--- src/rtl/ext_pkg.sv ---
// Shared definitions for the extension-compressed word link (tx and rx).
// Sign mode is selected by the EXT_STRIP_SIGN_EN macro in ext_len_calc.
package ext_pkg;

    typedef enum logic {
        IDLE = 1'b0,
        SEND = 1'b1
    } state_t;

    localparam int DW_DEF = 32;
    localparam int BW_DEF = 8;
    localparam int NB_DEF = DW_DEF / BW_DEF;
    localparam int CW_DEF = $clog2(NB_DEF + 1);

endpackage

--- src/rtl/ext_len_calc.sv ---
// Retained chunk count of a word; high-order redundant chunks are dropped.
// Macro EXT_STRIP_SIGN_EN selects sign-extension instead of zero-extension.
module ext_len_calc
    import ext_pkg::*;
#(
    parameter  int DW = DW_DEF,
    parameter  int BW = BW_DEF,
    localparam int NB = DW / BW,
    localparam int CW = $clog2(NB + 1)
) (
    input  logic [DW-1:0] data,
    output logic [CW-1:0] cnt
);

    logic stop;
    logic drop;

    always_comb begin
        cnt  = CW'(NB);
        stop = 1'b0;
        drop = 1'b0;
        // Walk down from the top chunk; chunk 0 is never dropped.
        for (int i = NB - 1; i >= 1; i--) begin
`ifdef EXT_STRIP_SIGN_EN
            drop = (data[i*BW +: BW] == {BW{data[i*BW-1]}});
`else
            drop = (data[i*BW +: BW] == '0);
`endif
            if (!stop && drop) begin
                cnt = CW'(i);
            end else begin
                stop = 1'b1;
            end
        end
    end

endmodule

--- src/rtl/ext_strip_tx.sv ---
// Transmit side of the extension-compressed link: word in, minimal chunks out.
// Macro EXT_STRIP_SIGN_EN (in ext_len_calc) enables sign-mode stripping.
module ext_strip_tx
    import ext_pkg::*;
#(
    parameter  int DW = DW_DEF,
    parameter  int BW = BW_DEF,
    localparam int CW = $clog2(DW / BW + 1)
) (
    input  logic          clk,
    input  logic          rst_n,
    input  logic          in_valid,
    output logic          in_ready,
    input  logic [DW-1:0] in_data,
    output logic          out_valid,
    input  logic          out_ready,
    output logic [BW-1:0] out_data,
    output logic          out_last,
    output logic [CW-1:0] out_cnt
);

    state_t        state;
    logic [DW-1:0] word;
    logic [CW-1:0] index;
    logic [CW-1:0] nidx;
    logic [CW-1:0] n_calc;
    logic          accept;

    ext_len_calc #(
        .DW(DW),
        .BW(BW)
    ) u_len (
        .data(in_data),
        .cnt (n_calc)
    );

    // Accepting on the last-chunk handshake gives back-to-back words.
    assign in_ready = (state == IDLE) | (out_valid & out_ready & out_last);
    assign accept   = in_valid & in_ready;
    assign nidx     = index + CW'(1);

    always_ff @(posedge clk or negedge rst_n) begin
        if (!rst_n) begin
            state     <= IDLE;
            word      <= '0;
            index     <= '0;
            out_valid <= 1'b0;
            out_data  <= '0;
            out_last  <= 1'b0;
            out_cnt   <= '0;
        end else begin
            unique case (state)
                IDLE: begin
                    if (accept) begin
                        state     <= SEND;
                        word      <= in_data;
                        index     <= '0;
                        out_valid <= 1'b1;
                        out_data  <= in_data[BW-1:0];
                        out_last  <= (n_calc == CW'(1));
                        out_cnt   <= n_calc;
                    end
                end
                SEND: begin
                    if (out_ready) begin
                        if (!out_last) begin
                            index    <= nidx;
                            out_data <= word[nidx*BW +: BW];
                            out_last <= (nidx == out_cnt - CW'(1));
                        end else if (accept) begin
                            word      <= in_data;
                            index     <= '0;
                            out_valid <= 1'b1;
                            out_data  <= in_data[BW-1:0];
                            out_last  <= (n_calc == CW'(1));
                            out_cnt   <= n_calc;
                        end else begin
                            state     <= IDLE;
                            index     <= '0;
                            out_valid <= 1'b0;
                            out_data  <= '0;
                            out_last  <= 1'b0;
                            out_cnt   <= '0;
                        end
                    end
                end
                default: state <= IDLE;
            endcase
        end
    end

endmodule

--- config.mk ---
export PLATFORM = asap7
export DESIGN_NAME = ext_strip_tx
export DESIGN_NICKNAME = d
export VERILOG_FILES = /design/src/rtl/ext_pkg.sv /design/src/rtl/ext_len_calc.sv /design/src/rtl/ext_strip_tx.sv
export SDC_FILE = /design/constraint.sdc
export NUM_CORES = 1
export LEC_CHECK = 0
export BUFFER_PORTS_ARGS = -buffer_cell BUFx4_ASAP7_75t_R
export CORE_MARGIN = 1
export CORE_UTILIZATION = 45
export CORNER = TC
export DETAILED_ROUTE_END_ITERATION = 6
export PLACE_DENSITY = 0.7
export SYNTH_ARGS = -nofsm -noshare
export SYNTH_HDL_FRONTEND = slang
export SYNTH_SLANG_ARGS = --single-unit
export TNS_END_PERCENT = 50
--- constraint.sdc ---
# times in ps, capacitances in fF
create_clock -name clk -period 320 [get_ports clk]
set_input_delay 32 -clock clk [delete_from_list [all_inputs] [get_ports clk]]
set_output_delay 32 -clock clk [all_outputs]
set_load 1 [all_outputs]
==> metrics.md, run 1 <==
| Metric | Value |
|---|---|
| Status | finished clean |
| Drt wl/cell | 1.57 um |
| R2r endpoint | word[11] |
| Worst Reg-to-Reg Cells | 5 |
| Maxcap violations | 0 |
| Setup TNS | 0 ps |
| Cts repair resizes | 0 |
| Startpoint types | flip-flop |
| CTS H-Tree Depth | 2 |
| Critical Path Sink Type | flip-flop |
| Cell Area, Synth | 39.3 um^2 |
| Largest net degree at the start of global routing | 50 |
| Longest Clk Path Bufs | 2 |
| Total congestion overflow | 0 |
| Drt first-iter violations | 91 |
| Clock sink total | 49 |
| First-pass iteration count of the detailed router | 4 |
| Post-DP HPWL | 540 um |
| Final Setup Violations | 0 |
| Setup clock skew after layout | 6.28 ps |
| Register-to-register setup slack | 38 ps |
| HP Class | input port to asynchronous set/reset pin |
| Synth-to-layout area growth | 26.9% |
| I/O Buffers | 49 |
| Setup CP Type | flip-flop to flip-flop |
| Commonest cells after routing, fill and taps aside | 49 x DFFASRHQNx1, 49 x TIEHIx1, 49 x BUFx4 |
| Total number of vias | 2661 |
| Highest clock rate | 3550 MHz |
| Routed WL | 711 um |
| Area contributors post-synth | DFFASRHQNx1 47%, NOR2x1 7.8%, AO21x1 5.8% |
| DIE HEIGHT | 11.3 um |
| Later-pin clock latency in the skew report | 57 ps |
| Nets | 421 |
| Tcrit/Tclk final | 88.1% |
| Antenna-violating nets left | 0 |
| Vias in the first global route | 2482 |
| Total I/O pin count | 50 |
| Global-route usage over all layers | 7.26% |
| Mapped Cells | 257 |
| Global-route wire length before repair | 1180 um |
| Setup crit end | word[11] |
| TritonCTS clock tree | done |
| Die area | 129 um^2 |
| Required @ worst endpoint | 361 ps |
| Worst setup startpoint | out_last |
| Post-route DRC | 0 |
| CTS buffer count | 5 |
| Core Region | 85.3 um^2 |
| Final Max Tran Viols | 0 |
| VDD IR-drop max | 4.70 mV |
| Most area-hungry cell type in the Yosys netlist | DFFASRHQNx1 |
| CTS Root Cell | BUFx2 |
| Pwr/cell area | 19600 nW/um^2 |
| Final Wtd Congestion | 0.559 |
| Die width | 11.3 um |
| Worst R2R Start | out_last |
| Share of layout cells above drive strength 1 | 37.8% |
| Initial Utilization | 46.1% |
| Tot Pwr | 0.000976 W |
| Synth Flop Type | DFFASRHQNx1 |
| Hold Vio Cnt, Final | 0 |
| Leakage | 32.6 nW |
| Asr flop ratio synth | 100% |
| CP Max Fanout | 36 |
| Yosys reg bits | 49 |
| Worst-margin pin slew | 115 ps |
| Top-area cell type share of the netlist area | 47.3% |
| Register area share after synthesis | 47.3% |
| Synth unique cells | 32 |
| RSZ-0062 raised after global routing | false |
| Ys Warns | 1 |
| Mapped Avg Cell Area | 0.153 um^2 |
| Via density | 5.86 |
| # diodes | 0 |
| Rows | 34 |
| Period minus WS final | 282 ps |
| Clock-pin slew on the worst setup and hold paths | 44 ps |
| Critical Path AT | 323 ps |
| Slew HR | 64.1% |
-- metrics by stage --
step / setup WS [ps] / std cells / hold WS, ps / cell area (um^2) / utilization (%)
after floorplan: 86.9 / 305 / 10.8 / 41.4 / -
final: 38.0 / 454 / 3.58 / 49.9 / 58.5
after global placement: 54.7 / 412 / 58.0 / 46.7 / 54.8
after detailed placement: 49.6 / 412 / 58.5 / 46.7 / 54.8
after global routing: 30.6 / 454 / 3.17 / 49.9 / 58.5
after CTS: 42.9 / 454 / 3.62 / 49.9 / 58.5
-- state kept, by name, indices dropped and copies added, names as in the netlist --
register   flops
word          32
out_data       8
index          3
out_cnt        3
out_last       1
out_valid      1
state          1
-- power by group --
group	switching (W)	leakage, nW	internal [W]
registers	0.0000786	8.38	0.000302
logic	0.000238	23.5	0.000269
clock network	0.0000587	0.759	0.0000294
total	0.000376	32.6	0.000601
-- per-layer routing --
| metal | up-vias | GRT usage, % | wire (um) |
|---|---|---|---|
| M7 | - | 0 | 0 |
| M4 | 29 | 2.44 | 68 |
| M6 | 0 | 0 | 0 |
| M1 | 1077 | - | - |
| M2 | 1420 | 17.7 | 293 |
| M5 | 0 | 2.63 | 25 |
| M3 | 135 | 13.1 | 323 |
-- how the worst min path moves through the flow --
stage	cells after the start	to	start
2_1_floorplan	0	index[0]	rst_n
3_3_place_gp	1	out_data[2]	out_data[2]
3_5_place_dp	1	out_data[5]	out_data[5]
4_1_cts	2	out_cnt[2]	rst_n
5_1_grt	2	out_cnt[2]	rst_n
6_report	2	out_cnt[2]	rst_n
-- what timing repair did --
action | CTS | global route
hold endpoints to repair | 90 | 0
hold buffers | 34 | 0
setup buffers | 0 | 0
-- logic make-up (layout without fill, tap and decap cells) --
logic type / after synthesis / count (layout) / share of synthesized area (%)
AOI/OAI and AO/OA: 88 / 88 / 25.5
xor gates and xnor gates: 3 / 3 / 1.26
buffers and inverters: 43 / 124 / 9.01
DFF: 49 / 49 / 47.3
other: 1 / 49 / 0.111
and+or+nand+nor: 73 / 73 / 16.9
-- cell usage after synthesis (2+ instances only) --
| cell | instances |
|---|---|
| AO32x1 | 3 |
| AO21x1 | 26 |
| AND3x1 | 6 |
| OAI21x1 | 8 |
| BUFx6f | 4 |
| OA21x2 | 3 |
| NAND2x1 | 13 |
| AOI221x1 | 8 |
| OA211x2 | 10 |
| DFFASRHQNx1 | 49 |
| BUFx2 | 5 |
| INVx1 | 24 |
| NOR2x1 | 35 |
| AO21x2 | 20 |
| XNOR2x2 | 2 |
| BUFx3 | 3 |
| BUFx12f | 4 |
| OR4x1 | 6 |
| AOI21x1 | 8 |
| OR2x2 | 8 |
-- worst max-delay path, cell delays in order, from the launching register on --
cell,delay [ps]
DFFASRHQNx1,84
INVx5,18
AO31x2,28
AND2x4,46
BUFx3,48
AO21x2,29
-- area by class of cell --
type | count | area (um^2)
multi-input cells | 164 | 17.1
fillers | 455 | 35.4
well taps | 68 | 1.98
tie cells | 49 | 2.14
flip-flops and latches | 49 | 18.6
inverters | 27 | 1.28
clock inverters | 2 | 0.160
clock buffers | 6 | 0.539
repair buffers | 89 | 8.06
(Power assumes the default switching activity.)
==> run 2: changes to the inputs <==
CAP_MARGIN = 20   (was unset)
SYNTH_HIERARCHICAL = 1   (was unset)
SYNTH_MINIMUM_KEEP_SIZE = 0   (was unset)
==> run 2 against run 1 <==
  * Clock power rose by 4.1%
  * Largest power group unchanged
  * Flip-flop and latch count did not move
  * Critical endpoint is now word[17]
  * Maximum frequency fell by 0.70%
  * Sequential power fell by 6.3%
  * Via count rose by 4.4%
  * Wire length rose by 7.9%
  * Largest cell class unchanged
  * Critical path type unchanged
  * Synthesized cell count rose by 0.78%
  * First-iteration DRC count rose by 4.4%
==> metrics.md, run 2 <==
| Metric | Value |
|---|---|
| Maxcap violations | 0 |
| Critical Path Sink Type | flip-flop |
| HP Class | input port to asynchronous set/reset pin |
| Routed WL | 767 um |
| Total number of vias | 2779 |
| Period minus WS final | 284 ps |
| Largest net degree at the start of global routing | 50 |
| CP Max Fanout | 22 |
| VDD IR-drop max | 4.67 mV |
| Rows | 34 |
| Final Max Tran Viols | 0 |
| Register area share after synthesis | 47.9% |
| RSZ-0062 raised after global routing | false |
| Nets | 416 |
| Status | finished clean |
| TritonCTS clock tree | done |
| Cell Area, Synth | 38.8 um^2 |
| Die width | 11.3 um |
| Worst-margin pin slew | 113 ps |
| Final Setup Violations | 0 |
| Hold Vio Cnt, Final | 0 |
| M4 wire len | 71 um |
| Clock sink total | 49 |
| Setup clock skew after layout | 5.53 ps |
| DR WL M3 | 377 um |
| Global-route wire length before repair | 1250 um |
| Setup bufs post-CTS | 0 |
| Required @ worst endpoint | 363 ps |
| CP max stage delay | 88 ps |
| Pwr/cell area | 18800 nW/um^2 |
| Mapped Cells | 259 |
| Longest Clk Path Bufs | 2 |
| Fillers | 455 |
| Drt first-iter violations | 95 |
| Critical path, cell by cell | INVx5 -> AND3x4 -> OA21x2 -> BUFx3 -> AO21x1 |
| Final Wtd Congestion | 0.536 |
| Most area-hungry cell type in the Yosys netlist | DFFASRHQNx1 |
| Gate power share | 51.7% |
| Highest clock rate | 3520 MHz |
| CTS Root Cell | BUFx2 |
| Critical path's slowest cell | DFFASRHQNx1 |
| Drt wl/cell | 1.71 um |
| DRT M2 WL | 292 um |
| Yosys reg bits | 49 |
| Top-area cell type share of the netlist area | 47.9% |
| Max reg flops | 32 |
| Sw Pwr | 0.000328 W |
| Design Area, Final | 49.3 um^2 |
| Via density | 6.19 |
| DIE HEIGHT | 11.3 um |
| I/O Buffers | 49 |
| Area contributors post-synth | DFFASRHQNx1 48%, AO21x1 6.8%, OA21x2 5.5% |
| Later-pin clock latency in the skew report | 59 ps |
| # diodes | 0 |
| Total I/O pin count | 50 |
| Cell area after placement | 46.8 um^2 |
| Register with the most flip-flops | word |
| Startpoint types | flip-flop |
| Tcrit/Tclk final | 88.7% |
| Critical Path AT | 327 ps |
| Antenna-violating nets left | 0 |
| Setup CP Type | flip-flop to flip-flop |
| Clock-pin slew on the worst setup and hold paths | 44 ps |
| Clock power frac | 9.9% |
| Regs by FF count | word x32, out_data x8 |
| Ys Warns | 33 |
| Sw frac | 35.3% |
| Synth-to-layout area growth | 27.3% |
| CTS buffer count | 5 |
| Commonest cells after routing, fill and taps aside | 49 x DFFASRHQNx1, 49 x TIEHIx1, 49 x BUFx4 |
| Setup TNS | 0 ps |
| CTS H-Tree Depth | 2 |
| Post-route DRC | 0 |
| Leakage | 34.2 nW |
| Mapped Avg Cell Area | 0.150 um^2 |
| Total congestion overflow | 0 |
| Asr flop ratio synth | 100% |
| Share of power burned in registers | 38.4% |
| Core Region | 84.8 um^2 |
| Post-DP HPWL | 564 um |
| Global-route usage over all layers | 7.73% |
| Hold_ws | 2.40 ps |
| Most instantiated cells after synthesis | 49 x DFFASRHQNx1, 30 x AO21x1, 23 x INVx1, 21 x OA21x2 |
| First-pass iteration count of the detailed router | 4 |
| Synth unique cells | 32 |
| Share of layout cells above drive strength 1 | 41.7% |
| Most frequent cell after synthesis | DFFASRHQNx1 |
| Vias in the first global route | 2636 |
| Cell Int Power | 0.000602 W |
| Slew HR | 64.7% |
| Initial Utilization | 45.7% |
| Die area | 127 um^2 |
| Synth Flop Type | DFFASRHQNx1 |
[run 2: changes by cell type in the layout (fill, tap and decap cells not counted), sizes merged, moves of 6 or more]
cell / delta
NAND2: +6
AO221: +8
OA21: +18
BUF: -8
AOI21: -7
AND2: +9
AOI221: -8
AO21: -8
NOR2: -16
[run 2: critical path, delay by kind of cell, from the launching register on]
family,cells,cell delay [ps]
AOI/OAI and AO/OA,2,82
and+or+nand+nor,1,31
DFF,1,88
buffers and inverters,2,66
[run 2: repair_timing]
action                                 in CTS  in global routing
endpoints found under the hold margin      73                  0
gates resized for setup                     0                  0
hold buffers                               25                  0
[run 2: path summary, 6_finish.rpt]
path | endpoint | slack (ps) | startpoint | cells past startpoint
hold / removal | out_cnt[1] | 2 | rst_n | 2
max in group asynchronous | state | 284 | rst_n | 2
setup / recovery | word[17] | 36 | out_last | 5
min in group clk | out_cnt[2] | 5 | in_valid | 2
hold reg to reg | word[26] | 67 | word[26] | 2
setup reg to reg | word[17] | 36 | out_last | 5
[run 2: power by group through the flow]
| stage | logic, W | registers, W | clock network (W) |
|---|---|---|---|
| 3_3_place_gp | 0.000474 | 0.000363 | 0 |
| 5_1_grt | 0.000505 | 0.000362 | 0.0000969 |
| 2_1_floorplan | 0.000407 | 0.000354 | 0 |
| 4_1_cts | 0.000483 | 0.000358 | 0.0000926 |
| 3_5_place_dp | 0.000476 | 0.000365 | 0 |
| 6_report | 0.000481 | 0.000357 | 0.0000917 |
[run 2: metal layers]
layer	GRT usage, %	vias to the layer above	share of wire (%)
M1	-	1071	-
M2	17.7	1520	38
M3	15.7	154	49
M4	2.49	34	9.3
M5	1.81	0	3.3
M6	0	0	0
M7	0	-	0
[run 2: per-stage QoR]
stage | utilization [%] | std cells | power, W | setup WS [ps]
floorplan | - | 307 | 0.000761 | 78.2
global placement | 55.2 | 416 | 0.000837 | 46.3
detailed placement | 55.2 | 416 | 0.000841 | 42.3
CTS | 58.2 | 449 | 0.000933 | 37.1
global route | 58.2 | 449 | 0.000964 | 24.7
finish | 58.2 | 449 | 0.000929 | 36.1
[run 2: cells by family (layout without fill, tap and decap cells)]
logic type      after synthesis  count (layout)  share of synthesized area [%]
buf+inv                      41             115                           7.75
other cells                   1              49                          0.113
compound gates               90              90                           24.5
flops                        49              49                           47.9
simple gates                 73              73                           17.7
xor+xnor                      5               5                           2.07
[run 2: final cells by class]
| type | count | area [um^2] | share of cell area, % |
|---|---|---|---|
| clock buffers | 6 | 0.569 | 1.15 |
| clock inverters | 2 | 0.146 | 0.296 |
| inverters | 26 | 1.22 | 2.48 |
| multi-input cells | 168 | 17.1 | 34.7 |
| flip-flops and latches | 49 | 18.6 | 37.7 |
| well taps | 68 | 1.98 | 4.02 |
| tie cells | 49 | 2.14 | 4.35 |
| repair buffers | 81 | 7.55 | 15.3 |
